### src/rtl/lc3_decode.sv
// -----------------------------------------------------------------------------
// lc3_decode
// Decode stage of the LC3 pipeline. Registers the fetched instruction and its
// next-PC, builds the execute/memory/writeback control words, and compares the
// incoming source registers against the previous enabled instruction's
// destination register to drive the ALU/memory bypass selects.
//
// Ports
//   clock, reset        : rising-edge clock, asynchronous active-high reset
//   enable_decode       : stage advance; low holds every output and the history
//   dout[15:0]          : instruction word from instruction memory
//   npc_in[15:0]        : PC+1 from fetch
//   IR[15:0]            : registered instruction
//   npc_out[15:0]       : registered npc_in
//   E_control[5:0]      : {alu_control[1:0], pcselect1[1:0], pcselect2, op2select}
//   W_control[1:0]      : writeback select (0 ALU, 1 memory, 2 LEA)
//   Mem_control         : 1 = indirect access (LDI/STI)
//   bypass_alu_1/2      : SR1/SR2 forwarded from previous ALU/LEA result
//   bypass_mem_1/2      : SR1/SR2 forwarded from previous load data
//   illegal_op          : registered instruction's opcode is not decoded
// -----------------------------------------------------------------------------
module lc3_decode (
    input  logic        clock,
    input  logic        reset,
    input  logic        enable_decode,
    input  logic [15:0] dout,
    input  logic [15:0] npc_in,
    output logic [15:0] IR,
    output logic [15:0] npc_out,
    output logic [5:0]  E_control,
    output logic [1:0]  W_control,
    output logic        Mem_control,
    output logic        bypass_alu_1,
    output logic        bypass_alu_2,
    output logic        bypass_mem_1,
    output logic        bypass_mem_2,
    output logic        illegal_op
);

    localparam logic [3:0] OP_BR  = 4'b0000;
    localparam logic [3:0] OP_ADD = 4'b0001;
    localparam logic [3:0] OP_LD  = 4'b0010;
    localparam logic [3:0] OP_ST  = 4'b0011;
    localparam logic [3:0] OP_AND = 4'b0101;
    localparam logic [3:0] OP_LDR = 4'b0110;
    localparam logic [3:0] OP_STR = 4'b0111;
    localparam logic [3:0] OP_NOT = 4'b1001;
    localparam logic [3:0] OP_LDI = 4'b1010;
    localparam logic [3:0] OP_STI = 4'b1011;
    localparam logic [3:0] OP_JMP = 4'b1100;
    localparam logic [3:0] OP_LEA = 4'b1110;

    logic [15:0] ir_q,  ir_d;
    logic [15:0] npc_q, npc_d;
    logic [5:0]  e_ctrl_q, e_ctrl_d;
    logic [1:0]  w_ctrl_q, w_ctrl_d;
    logic        mem_ctrl_q, mem_ctrl_d;
    logic [3:0]  bypass_q, bypass_d;      // {alu_1, alu_2, mem_1, mem_2}
    logic        illegal_q, illegal_d;
    logic        hist_valid_q, hist_valid_d;
    logic [2:0]  hist_dr_q, hist_dr_d;
    logic        hist_is_load_q, hist_is_load_d;

    // Combinational decode of the incoming word
    logic [3:0]  opcode_s;
    logic [5:0]  e_ctrl_s;
    logic [1:0]  w_ctrl_s;
    logic        mem_ctrl_s;
    logic        illegal_s;
    logic        writer_s;
    logic        is_load_s;
    logic        sr1_used_s;
    logic        sr2_used_s;
    logic [2:0]  sr1_s;
    logic [2:0]  sr2_s;
    logic        match1_s;
    logic        match2_s;

    assign opcode_s = dout[15:12];
    assign sr1_s    = dout[8:6];

    // Opcode decode: control words, register usage and writer/load flags
    always_comb begin
        e_ctrl_s   = 6'b000000;
        w_ctrl_s   = 2'b00;
        mem_ctrl_s = 1'b0;
        illegal_s  = 1'b0;
        writer_s   = 1'b0;
        is_load_s  = 1'b0;
        sr1_used_s = 1'b0;
        sr2_used_s = 1'b0;
        sr2_s      = dout[2:0];
        case (opcode_s)
            OP_ADD: begin
                e_ctrl_s   = {2'b00, 2'b00, 1'b0, ~dout[5]};
                writer_s   = 1'b1;
                sr1_used_s = 1'b1;
                sr2_used_s = ~dout[5];
            end
            OP_AND: begin
                e_ctrl_s   = {2'b01, 2'b00, 1'b0, ~dout[5]};
                writer_s   = 1'b1;
                sr1_used_s = 1'b1;
                sr2_used_s = ~dout[5];
            end
            OP_NOT: begin
                e_ctrl_s   = {2'b10, 2'b00, 1'b0, 1'b0};
                writer_s   = 1'b1;
                sr1_used_s = 1'b1;
            end
            OP_BR: begin
                e_ctrl_s   = {2'b00, 2'b01, 1'b1, 1'b0};
            end
            OP_JMP: begin
                e_ctrl_s   = {2'b00, 2'b11, 1'b0, 1'b0};
                sr1_used_s = 1'b1;
            end
            OP_LD: begin
                e_ctrl_s   = {2'b00, 2'b01, 1'b1, 1'b0};
                w_ctrl_s   = 2'd1;
                writer_s   = 1'b1;
                is_load_s  = 1'b1;
            end
            OP_LDR: begin
                e_ctrl_s   = {2'b00, 2'b10, 1'b0, 1'b0};
                w_ctrl_s   = 2'd1;
                writer_s   = 1'b1;
                is_load_s  = 1'b1;
                sr1_used_s = 1'b1;
            end
            OP_LDI: begin
                e_ctrl_s   = {2'b00, 2'b01, 1'b1, 1'b0};
                w_ctrl_s   = 2'd1;
                mem_ctrl_s = 1'b1;
                writer_s   = 1'b1;
                is_load_s  = 1'b1;
            end
            OP_LEA: begin
                e_ctrl_s   = {2'b00, 2'b01, 1'b1, 1'b0};
                w_ctrl_s   = 2'd2;
                writer_s   = 1'b1;
            end
            OP_ST: begin
                e_ctrl_s   = {2'b00, 2'b01, 1'b1, 1'b0};
                sr2_s      = dout[11:9];
                sr2_used_s = 1'b1;
            end
            OP_STR: begin
                e_ctrl_s   = {2'b00, 2'b10, 1'b0, 1'b0};
                sr2_s      = dout[11:9];
                sr1_used_s = 1'b1;
                sr2_used_s = 1'b1;
            end
            OP_STI: begin
                e_ctrl_s   = {2'b00, 2'b01, 1'b1, 1'b0};
                mem_ctrl_s = 1'b1;
                sr2_s      = dout[11:9];
                sr2_used_s = 1'b1;
            end
            default: begin
                illegal_s  = 1'b1;
            end
        endcase
    end

    // Source match against the history as it stands before this edge updates it
    assign match1_s = sr1_used_s & hist_valid_q & (sr1_s == hist_dr_q);
    assign match2_s = sr2_used_s & hist_valid_q & (sr2_s == hist_dr_q);

    // Next-state selection: advance on enable, otherwise hold everything
    always_comb begin
        ir_d           = ir_q;
        npc_d          = npc_q;
        e_ctrl_d       = e_ctrl_q;
        w_ctrl_d       = w_ctrl_q;
        mem_ctrl_d     = mem_ctrl_q;
        bypass_d       = bypass_q;
        illegal_d      = illegal_q;
        hist_valid_d   = hist_valid_q;
        hist_dr_d      = hist_dr_q;
        hist_is_load_d = hist_is_load_q;
        if (enable_decode) begin
            ir_d           = dout;
            npc_d          = npc_in;
            e_ctrl_d       = e_ctrl_s;
            w_ctrl_d       = w_ctrl_s;
            mem_ctrl_d     = mem_ctrl_s;
            illegal_d      = illegal_s;
            bypass_d       = {match1_s & ~hist_is_load_q, match2_s & ~hist_is_load_q,
                              match1_s &  hist_is_load_q, match2_s &  hist_is_load_q};
            hist_valid_d   = writer_s;
            hist_dr_d      = dout[11:9];
            hist_is_load_d = is_load_s;
        end else begin
            ir_d           = ir_q;
        end
    end

    // Pipeline register and history with asynchronous clear
    always_ff @(posedge clock or posedge reset) begin
        if (reset) begin
            ir_q           <= 16'h0000;
            npc_q          <= 16'h0000;
            e_ctrl_q       <= 6'b000000;
            w_ctrl_q       <= 2'b00;
            mem_ctrl_q     <= 1'b0;
            bypass_q       <= 4'b0000;
            illegal_q      <= 1'b0;
            hist_valid_q   <= 1'b0;
            hist_dr_q      <= 3'b000;
            hist_is_load_q <= 1'b0;
        end else begin
            ir_q           <= ir_d;
            npc_q          <= npc_d;
            e_ctrl_q       <= e_ctrl_d;
            w_ctrl_q       <= w_ctrl_d;
            mem_ctrl_q     <= mem_ctrl_d;
            bypass_q       <= bypass_d;
            illegal_q      <= illegal_d;
            hist_valid_q   <= hist_valid_d;
            hist_dr_q      <= hist_dr_d;
            hist_is_load_q <= hist_is_load_d;
        end
    end

    assign IR           = ir_q;
    assign npc_out      = npc_q;
    assign E_control    = e_ctrl_q;
    assign W_control    = w_ctrl_q;
    assign Mem_control  = mem_ctrl_q;
    assign bypass_alu_1 = bypass_q[3];
    assign bypass_alu_2 = bypass_q[2];
    assign bypass_mem_1 = bypass_q[1];
    assign bypass_mem_2 = bypass_q[0];
    assign illegal_op   = illegal_q;

endmodule

### config.mk
export PLATFORM = ihp-sg13g2
export DESIGN_NAME = lc3_decode
export DESIGN_NICKNAME = d
export VERILOG_FILES = /design/src/rtl/lc3_decode.sv
export SDC_FILE = /design/constraint.sdc
export NUM_CORES = 1
export LEC_CHECK = 0
export BUFFER_PORTS_ARGS = -buffer_cell sg13g2_buf_2
export CAP_MARGIN = 40
export CORE_ASPECT_RATIO = 1.4
export CORE_MARGIN = 22
export CORE_UTILIZATION = 25
export CTS_CLUSTER_SIZE = 4
export DETAILED_ROUTE_END_ITERATION = 8
export HOLD_SLACK_MARGIN = 0.12
export SYNTH_ARGS = -nofsm -noshare
export SYNTH_HDL_FRONTEND = slang
export SYNTH_SLANG_ARGS = --single-unit
### constraint.sdc
create_clock -name clock -period 2.6 [get_ports clock]
set_clock_uncertainty 0.15 [all_clocks]
set_input_delay 0.13 -clock clock [delete_from_list [all_inputs] [get_ports clock]]
set_output_delay 0.13 -clock clock [all_outputs]
set_load 0.01 [all_outputs]
==> impl_results.md, run 1 <==
- RSZ-0062 raised after global routing: false
- Worst vdd ir: 2.50 mV
- Pins Over Slew Limit: 0
- Netlist Area Pre-Place: 3850 um^2
- Maximum buffer depth of the clock tree: 2
- Vias: 1699
- Design area: 5400 um^2
- CP peak stage delay: 0.36 ns
- CTS Buf Count: 9
- Share of layout cells above drive strength 1: 28.8%
- Ys Warns: 1
- Setup CP Type: primary input to async pin
- Grt ovf: 0
- Max Freq: 676 MHz
- Setup_tns: 0 ns
- Vias in the first global route: 1862
- Die height: 191 um
- Die width: 149 um
- Total power: 1700 uW
- Post-synthesis sequential area ratio: 59.8%
- CTS tree: built
- Fillers: 967
- Hold Crit Class: flop to flop
- Sw power: 288 uW
- CP Buf/Inv Count: 6
- I/O pins: 81
- Post-CTS Resized: 0
- Internal power: 1410 uW
- ANT nets after route: 0
- 1st-pass router iterations: 4
- Final #Nets: 352
- Pin slew with the least headroom to its limit: 0.241 ns
- Footprint of the multi-input gates: 1350 um^2
- Number of library cell types mapped by synthesis: 26
- Compound-gate portion of the synthesized area: 6.93%
- Outcome: completed
- CTS root buf: buf_8
- CP Data Arrival Time: 1.32 ns
- Nature of the critical path endpoint: async pin
- Total Routing Usage GR: 4.34%
- FP Rows: 38
- Final Setup Violations: 0
- Largest net degree at the start of global routing: 9
- Sequential power share: 62.1%
- Final hold viol count: 0
- Crit start category: primary input
- Worst EP required: 2.44 ns
- Average size of a mapped cell: 21.1 um^2
- Critical path peak fanout: 8
- H-tree levels: 3
- Final worst slack: 1.12 ns
- Nets in the synthesized netlist: 217
- Reg area: 2300 um^2
- Fraction of the mapped netlist area in simple logic gates: 10.7%
- Ant diodes: 0
- Post-layout util: 35.9%
- Combinational Power Share: 12.6%
- Critical-path cell with the highest stage delay: dlygate4sd3_1
- Slew headroom: 90.4%
- Fin crit share: 56.9%
- Fin crit period: 1.48 ns
- Clk pwr share: 25.3%
- Clock sinks: 47
- Core region area: 15000 um^2
- Largest family of logic cells by synthesized area: multiplexers
- Hpwl dp: 6.92 mm
- DR WL/cell: 27.4 um
- DR DRC count: 0
- Max-cap violations: 0
- Area Overhead vs Synth: 40.2%
- Via/cell ratio: 5.38
- Leak pwr: 0.640 uW
- Worst path cell trace: dlygate4sd3_1 -> buf_2 -> inv_1 -> buf_1 -> buf_1 -> buf_1
- Area of the die: 28400 um^2
- First-pass GRT wire length: 13.1 mm
- Xor-xnor portion of the synthesized cell area: 1.89%
- Worst-path clk slew: 0.03 ns
- Total Wirelength: 8.66 mm
- Starting density of the core: 25.6%
- PortBufs: 80
- CP top delay family: buffers and inverters
- Max-fanout violation count: 0
- Final Wtd Congestion: 0.534
- Post-synthesis mux area share: 15.6%
- CP dominant cell by count: buf_1
- Post-CTS setup repair buffer count: 0
- Sw frac: 16.9%
- Tap cells: 0
- Worst-Skew Late Latency: 0.17 ns
- Pwr/cell area: 316 nW/um^2
- Syn Inst Count: 182
- Pre-CTS setup slack: 1.25 ns
- DP Area: 4590 um^2
- Initial antenna violation count: 0
- DRT iter0 DRCs: 75
- Post-synthesis register bit count: 47
final timing paths:
| kind | to | depth (start not counted) | slack, ns | startpoint |
|---|---|---|---|---|
| max reg2reg | bypass_q[0] | 5 | 1.50 | IR[10] |
| max in group clock | bypass_q[1] | 8 | 1.16 | dout[15] |
| min in group asynchronous | npc_out[15] | 3 | 0.47 | reset |
| min reg2reg | Mem_control | 2 | 0.14 | Mem_control |
| min | Mem_control | 2 | 0.14 | Mem_control |
| max | IR[2] | 6 | 1.12 | reset |
cell usage after synthesis:
master / number / area [um^2]
dfrbpq_1: 47 / 2300
mux2_1: 33 / 599
a21oi_1: 13 / 118
inv_1: 12 / 65.3
o21ai_1: 12 / 109
nand2_1: 9 / 65.3
buf_1: 8 / 58.1
nand2b_1: 8 / 72.6
nor2_1: 8 / 58.1
nand4_1: 7 / 76.2
xnor2_1: 4 / 58.1
nor2b_1: 3 / 27.2
a221oi_1: 2 / 29.0
and2_1: 2 / 18.1
buf_8: 2 / 47.2
nand3_1: 2 / 18.1
a22oi_1: 1 / 10.8
and4_1: 1 / 14.5
buf_2: 1 / 9.07
buf_4: 1 / 14.5
nand2_2: 1 / 10.9
nand3b_1: 1 / 12.7
nor3_1: 1 / 9.07
nor4_2: 1 / 21.8
or2_1: 1 / 9.07
xor2_1: 1 / 14.5
cell usage in the layout (no fill, tap or decap), drive strengths merged, types with 2 or more instances in the layout:
master,count
nand2,10
and2,2
a221oi,2
nand2b,8
dlygate4sd3,36
nand4,7
a21oi,13
o21ai,12
inv,13
nor2b,3
nand3,2
buf,109
mux2,33
dfrbpq,47
nor2,8
xnor2,4
stage by stage:
step           cells  hold slack (ns)
3_3_place_gp     270            0.136
4_1_cts          316            0.143
6_report         316            0.138
3_5_place_dp     270            0.134
5_1_grt          316            0.161
2_1_floorplan    182            0.109
cell type report:
| type | count | area share, % |
|---|---|---|
| Clock buffer | 9 | 3.93 |
| Clock inverter | 1 | 0.101 |
| Inverter | 12 | 1.21 |
| Multi-Input combinational cell | 111 | 25.1 |
| Sequential cell | 47 | 42.7 |
| Timing Repair Buffer | 136 | 27.0 |
logic make-up (layout without fill, tap and decap cells):
| family | after synthesis | in the layout |
|---|---|---|
| buf+inv | 24 | 158 |
| simple gates | 45 | 45 |
| xor+xnor | 5 | 5 |
| compound gates | 28 | 28 |
| flops | 47 | 47 |
| mux | 33 | 33 |
worst min-delay path, cell delays in order (launching register included):
cell      delay, ns
dfrbpq_1       0.17
inv_1          0.04
o21ai_1        0.05
routing by layer:
| layer | up-vias | GRT usage, % | wire length, um |
|---|---|---|---|
| Metal4 | 0 | 0 | 41 |
| Metal3 | 8 | 6.81 | 3820 |
| Metal5 | - | 0 | 0 |
| Metal2 | 760 | 11.0 | 4790 |
| Metal1 | 931 | - | - |
flip-flops by register name, indices dropped and copies added, names as in the netlist:
signal	count
IR	16
npc_out	16
E_control	6
bypass_q	4
Mem_control	1
W_control	1
hist_is_load_q	1
hist_valid_q	1
illegal_op	1
what timing repair did:
action                                  in CTS  in global routing
endpoints found under the setup margin       0                  0
hold endpoints to repair                    39                  0
hold buffers                                36                  0
power groups by stage:
stage	sequential [uW]	clock, uW	combinational, uW
global placement	1070	0	179
finish	1060	431	214
floorplan	1070	0	84.9
detailed placement	1070	0	183
global route	1060	471	234
CTS	1060	446	218
Note: power is estimated with default switching activity, not from simulation.
==> run 2: changes to the inputs <==
Clock period 2.6 ns to 1.19 ns, I/O delays scaled along.
==> run 2 against run 1 <==
Against the previous run:
- non-clock buffer count is 17 higher
- sequential share of layout area is 1.8 points lower
- setup slack worse by 1.1 ns
- cell count is 5.4% higher
- hold slack better by 0.00056 ns
- design area is 4.5% higher
- via count is 3.4% higher
- clock power is 120% higher
- critical path depth is 2 lower
- die area stayed put
- total power is 120% higher
- largest power group unchanged
==> impl_results.md, run 2 (synthesis results as in run 1) <==
- Outcome: completed
- Worst path cell trace: dlygate4sd3_1 -> buf_4 -> mux2_1 -> dlygate4sd3_1
- CP Data Arrival Time: 1.07 ns (-0.25 ns)
- CTS tree: built
- Reg2reg end: bypass_q[2]
- Setup CP Type: primary input to flop
- Initial antenna violation count: 0 (unchanged)
- Pwr/cell area: 666 nW/um^2 (+110%)
- FF-to-FF setup slack: 0.12 ns (-1.38 ns)
- CP top delay family: buffers and inverters
- Crit Reg-Reg Startpoint: IR[10]
- Tap cells: 0 (unchanged)
- Core region area: 15000 um^2 (unchanged)
- Fin crit share: 97.4%
- ANT nets after route: 0 (unchanged)
- Nature of the critical path endpoint: flop
- Largest net degree at the start of global routing: 9 (unchanged)
- CP Buf/Inv Count: 3 (-3)
- Die width: 149 um (unchanged)
- DR WL/cell: 27.9 um (+1.7%)
- Ant diodes: 0 (unchanged)
- Critical path peak fanout: 8 (unchanged)
- Crit start category: primary input
- RSZ-0062 raised after global routing: false
- CP dominant cell by count: dlygate4sd3_1
- First-pass GRT wire length: 13.6 mm (+4.0%)
- PortBufs: 80 (unchanged)
- GRT Metal3 Usage: 6.91% (+0.10 points)
- CTS root buf: buf_8
- Max Freq: 862 MHz
- I/O pins: 81 (unchanged)
- FP Rows: 38 (unchanged)
- Die height: 191 um (unchanged)
- Final hold viol count: 0 (unchanged)
- Vias in the first global route: 1956 (+5.0%)
- Most Crowded Layer GR: Metal2
- Worst-Skew Late Latency: 0.17 ns (about the same)
- DRT iter0 DRCs: 73 (-2.7%)
- Fin crit period: 1.16 ns
- Leak pwr: 0.628 uW (-1.8%)
- Final Setup Violations: 0 (unchanged)
- Max-cap violations: 0 (unchanged)
- Fillers: 951 (-1.7%)
- Worst hold stages: 2 (unchanged)
- GR Util Metal2: 11.8% (+0.73 points)
- Hold Crit Class: flop to flop
- Worst vdd ir: 5.02 mV (+100%)
- Grt ovf: 0 (unchanged)
- Area of the die: 28400 um^2 (unchanged)
- Pins Over Slew Limit: 0 (unchanged)
- Worst-path clk slew: 0.03 ns (about the same)
- Setup_tns: 0 ns (unchanged)
- Critical-path cell with the highest stage delay: dlygate4sd3_1
- Total Routing Usage GR: 4.53% (+0.19 points)
- CP peak stage delay: 0.37 ns (about the same)
- Worst EP required: 1.10 ns (-1.34 ns)
- Share of layout cells above drive strength 1: 30.3% (+1.5 points)
- Final #Nets: 369 (+4.8%)
- Vias: 1757 (+3.4%)
- Most common cell after layout, fill and taps aside: buf_2
- R2R cell count: 5 (unchanged)
- Starting density of the core: 25.6% (unchanged)
- Maximum buffer depth of the clock tree: 2 (unchanged)
- Hold EP: bypass_q[0]
- Max-fanout violation count: 0 (unchanged)
- Pin slew with the least headroom to its limit: 0.240 ns (-0.00177 ns)
- Final Wtd Congestion: 0.528 (-1.1%)
- Area Overhead vs Synth: 46.5%
- Metal4 Use GR: 0% (unchanged)
- H-tree levels: 3 (unchanged)
- CTS Buf Count: 9 (unchanged)
- Via/cell ratio: 5.28 (-1.9%)
- Post-Layout Cell Count: 333 (+5.4%)
- 1st-pass router iterations: 4 (unchanged)
- Total placed cells including tap cells: 275 (+1.9%)
- DR DRC count: 0 (unchanged)
- Slew headroom: 90.4% (about the same)
- Total Wirelength: 9.28 mm (+7.2%)
- Hpwl dp: 7.00 mm (+1.3%)
- Most frequent cells in the layout: buf_2 (82), dfrbpq_1 (47), dlygate4sd3_1 (40), mux2_1 (33), buf_1 (25)
- Clock sinks: 47 (unchanged)
- Hold Startpoint: bypass_q[0]
run 2: changes by cell type in the layout (fill, tap and decap cells not counted):
cell | previous run | this run
nor2b_1 | 3 | 2
inv_1 | 13 | 12
nor2b_2 | 0 | 1
dlygate4sd2_1 | 0 | 1
buf_2 | 80 | 82
inv_2 | 0 | 1
dlygate4sd3_1 | 36 | 40
buf_1 | 20 | 25
buf_8 | 9 | 12
buf_4 | 0 | 2
nand2_1 | 9 | 8
nand2_2 | 1 | 2
run 2: cell type report:
| cell class | instances | area, um^2 | share of cell area, % |
|---|---|---|---|
| multi-input cells | 111 | 1360 | 24.1 |
| flip-flops and latches | 47 | 2300 | 40.8 |
| clock buffers | 9 | 212 | 3.76 |
| inverters | 12 | 67.1 | 1.19 |
| repair buffers | 153 | 1690 | 30.0 |
| clock inverters | 1 | 5.44 | 0.0965 |
run 2: per-layer routing:
| layer | vias up | part of all wire (%) | wire, um |
|---|---|---|---|
| Metal1 | 966 | - | - |
| Metal2 | 771 | 57 | 5300 |
| Metal3 | 20 | 42 | 3920 |
| Metal4 | 0 | 0.66 | 61 |
| Metal5 | - | 0 | 0 |
run 2: report_power, final:
part	switching (uW)	internal (uW)
registers	50.6	2260
clock network	384	558
logic	206	294
run 2: tightest hold or removal path: stages (launching register included):
cell      delay [ns]
dfrbpq_1        0.18
inv_1           0.03
o21ai_1         0.05
run 2: worst max-delay path by stage:
stage,start,to,slack (ns),cells after the start
after global routing,dout[0],bypass_q[2],0.005,7
after global placement,IR[10],bypass_q[2],0.15,5
after CTS,dout[15],bypass_q[2],0.002,7
after floorplan,IR[10],bypass_q[0],0.18,5
after detailed placement,IR[10],bypass_q[2],0.12,5
final,enable_decode,IR[11],0.03,4
run 2: through the flow:
stage	area (um^2)	util, %	hold WS [ns]	total power [uW]	setup WS, ns
CTS	5540	36.9	-0.0116	3790	0.00156
floorplan	3850	-	0.0387	2530	0.176
global route	5640	37.5	0.144	3910	0.00548
global placement	4670	31.1	0.0975	2730	0.154
finish	5640	37.5	0.138	3760	0.0304
detailed placement	4670	31.1	0.0992	2740	0.122
run 2: repair_timing:
| item | 4_1_cts | 5_1_grt |
|---|---|---|
| endpoints found under the setup margin | 0 | 6 |
| hold endpoints to repair | 50 | 1 |
| gates resized for setup | 0 | 8 |
| hold buffers | 40 | 1 |
| setup buffers | 0 | 7 |
==> run 3: changes to the inputs <==
Settings changed: BUFFER_PORTS_ARGS -buffer_cell sg13g2_buf_2 to -buffer_cell sg13g2_buf_4.
==> run 3 against run 2 <==
Against the previous run:
- hold slack got worse by 0.12 ns
- fmax grew 0.66%
- clock power is essentially flat
- die area unchanged
- wire length is 2.1% lower
- setup slack improved by 0.0077 ns
- via count fell by 0.74%
- clock-buffer cell count did not move
- largest power group unchanged
==> impl_results.md, run 3 (synthesis results as in run 1) <==
- Reg2reg end: bypass_q[0]
- Worst EP required: 1.08 ns (-0.02 ns)
- Post-CTS setup repair buffer count: 0 (unchanged)
- Clock sinks: 47 (unchanged)
- Worst setup path startpoint: dout[15]
- R2R cell count: 5 (unchanged)
- Design area: 6040 um^2 (+7.1%)
- Most Crowded Layer GR: Metal2
- FP Rows: 38 (unchanged)
- I/O pins: 81 (unchanged)
- Core region area: 15000 um^2 (unchanged)
- CTS tree: built
- Hold Crit Class: primary input to flop
- Die height: 191 um (unchanged)
- Sequential power share: 60.4% (-1.2 points)
- CTS root buf: buf_8
- Nature of the critical path endpoint: flop
- Hold Startpoint: dout[15]
- Final hold viol count: 0 (unchanged)
- Crit Reg-Reg Startpoint: IR[10]
- Fin crit share: 96.8% (-0.64 points)
- FF-to-FF setup slack: 0.08 ns (-0.04 ns)
- Pin slew with the least headroom to its limit: 0.218 ns (-0.0216 ns)
- ANT nets after route: 0 (unchanged)
- Vias in the first global route: 1943 (-0.66%)
- Share of layout cells above drive strength 1: 30.3% (about the same)
- Fin crit period: 1.15 ns (-0.00766 ns)
- Sw power: 642 uW (+0.11%)
- DR DRC count: 0 (unchanged)
- Max-cap violations: 0 (unchanged)
- Largest net degree at the start of global routing: 9 (unchanged)
- Vias: 1744 (-0.74%)
- Via/cell ratio: 5.28 (+0.16%)
- Pins Over Slew Limit: 0 (unchanged)
- Critical path peak fanout: 6 (-2)
- Worst-Skew Late Latency: 0.17 ns (about the same)
- Footprint of the multi-input gates: 1360 um^2 (+0.27%)
- GR Util Metal2: 12.1% (+0.31 points)
- Leak pwr: 0.615 uW (-2.1%)
- Maximum buffer depth of the clock tree: 2 (unchanged)
- Total Wirelength: 9.08 mm (-2.1%)
- PortBufs: 80 (unchanged)
- Reg area: 2300 um^2 (unchanged)
- Total placed cells including tap cells: 278 (+1.1%)
- Final Wtd Congestion: 0.521 (-1.3%)
- Area of the die: 28400 um^2 (unchanged)
- Worst-path clk slew: 0.03 ns (about the same)
- Final Setup Violations: 0 (unchanged)
- GRT Metal3 Usage: 6.92% (+0.013 points)
- Outcome: completed
- Most common cell after layout, fill and taps aside: buf_4
- Pwr/cell area: 635 nW/um^2 (-4.6%)
- Fillers: 927 (-2.5%)
- Total Routing Usage GR: 4.61% (+0.082 points)
- Slew headroom: 91.3% (+0.86 points)
- Hpwl dp: 7.05 mm (+0.64%)
- Initial antenna violation count: 0 (unchanged)
- Clk pwr share: 24.5% (-0.6 points)
- Ant diodes: 0 (unchanged)
- DR WL/cell: 27.5 um (-1.2%)
- Worst vdd ir: 5.43 mV (+8.0%)
- Area Overhead vs Synth: 57.0%
- 1st-pass router iterations: 4 (unchanged)
- Final #Nets: 366 (-0.81%)
- Worst hold stages: 4 (+2)
- CTS Buf Count: 9 (unchanged)
- H-tree levels: 3 (unchanged)
- Internal power: 3200 uW (+2.6%)
- Metal4 Use GR: 0.0488% (+0.049 points)
- DP Area: 5110 um^2 (+9.4%)
- Sw frac: 16.7% (-0.35 points)
- Tap cells: 0 (unchanged)
- Most frequent cells in the layout: buf_4 (77), dfrbpq_1 (47), dlygate4sd3_1 (45), mux2_1 (33), buf_1 (19)
- Crit start category: primary input
- First-pass GRT wire length: 13.9 mm (+2.4%)
- Max Freq: 868 MHz (+0.66%)
- Setup CP Type: primary input to flop
- Starting density of the core: 25.6% (unchanged)
- Post-Layout Cell Count: 330 (-0.90%)
- Max-fanout violation count: 0 (unchanged)
- Grt ovf: 0 (unchanged)
- DRT iter0 DRCs: 51 (-30%)
- Hold EP: E_control[0]
- Die width: 149 um (unchanged)
- CP Data Arrival Time: 1.05 ns (-0.02 ns)
- Combinational Power Share: 15.1% (+1.8 points)
==> run 3: worst max-delay path: stages <==
cell and delay (ns):
buf_4 0.09, nor2b_2 0.11, dlygate4sd3_1 0.41, nand2_1 0.09, a21oi_1 0.09, o21ai_1 0.10
o21ai_1 0.10
==> run 3: what timing repair did <==
action | 4_1_cts | 5_1_grt
endpoints found under the hold margin | 52 | 11
resized for setup | 0 | 6
hold buffers | 44 | 3
setup endpoints to repair | 0 | 5
==> run 3: layout make-up <==
type,instances,area share (%)
flip-flops and latches,47,38.1
repair buffers,150,34.6
multi-input cells,111,22.6
clock buffers,9,3.51
inverters,12,1.11
clock inverters,1,0.0901
==> run 3: power groups by stage <==
| stage | combinational, uW | sequential (uW) | clock, uW |
|---|---|---|---|
| floorplan | 186 | 2350 | 0 |
| global placement | 484 | 2330 | 0 |
| detailed placement | 489 | 2330 | 0 |
| CTS | 588 | 2320 | 976 |
| global route | 629 | 2330 | 1040 |
| finish | 580 | 2320 | 941 |
==> run 3: worst max path at each step <==
stage,end,cells past startpoint
floorplan,bypass_q[0],5
global placement,bypass_q[0],5
detailed placement,bypass_q[0],5
CTS,bypass_q[3],7
global route,bypass_q[3],7
finish,bypass_q[3],7
==> run 3: stage by stage <==
stage               utilization (%)  hold WS [ns]  TNS, ns  setup slack [ns]  power [uW]
floorplan                         -        0.0387        0             0.176        2530
global placement               34.0         0.103        0             0.139        2810
detailed placement             34.0         0.104        0            0.0840        2820
CTS                            40.2        0.0277        0            0.0271        3880
global route                   40.2        0.0238  -0.0155           -0.0155        4000
finish                         40.2        0.0142        0            0.0380        3840
==> run 3: metal layers <==
layer / vias up / wire length (um)
Metal1: 961 / -
Metal4: 0 / 110
Metal5: - / 0
Metal3: 16 / 3810
Metal2: 767 / 5160
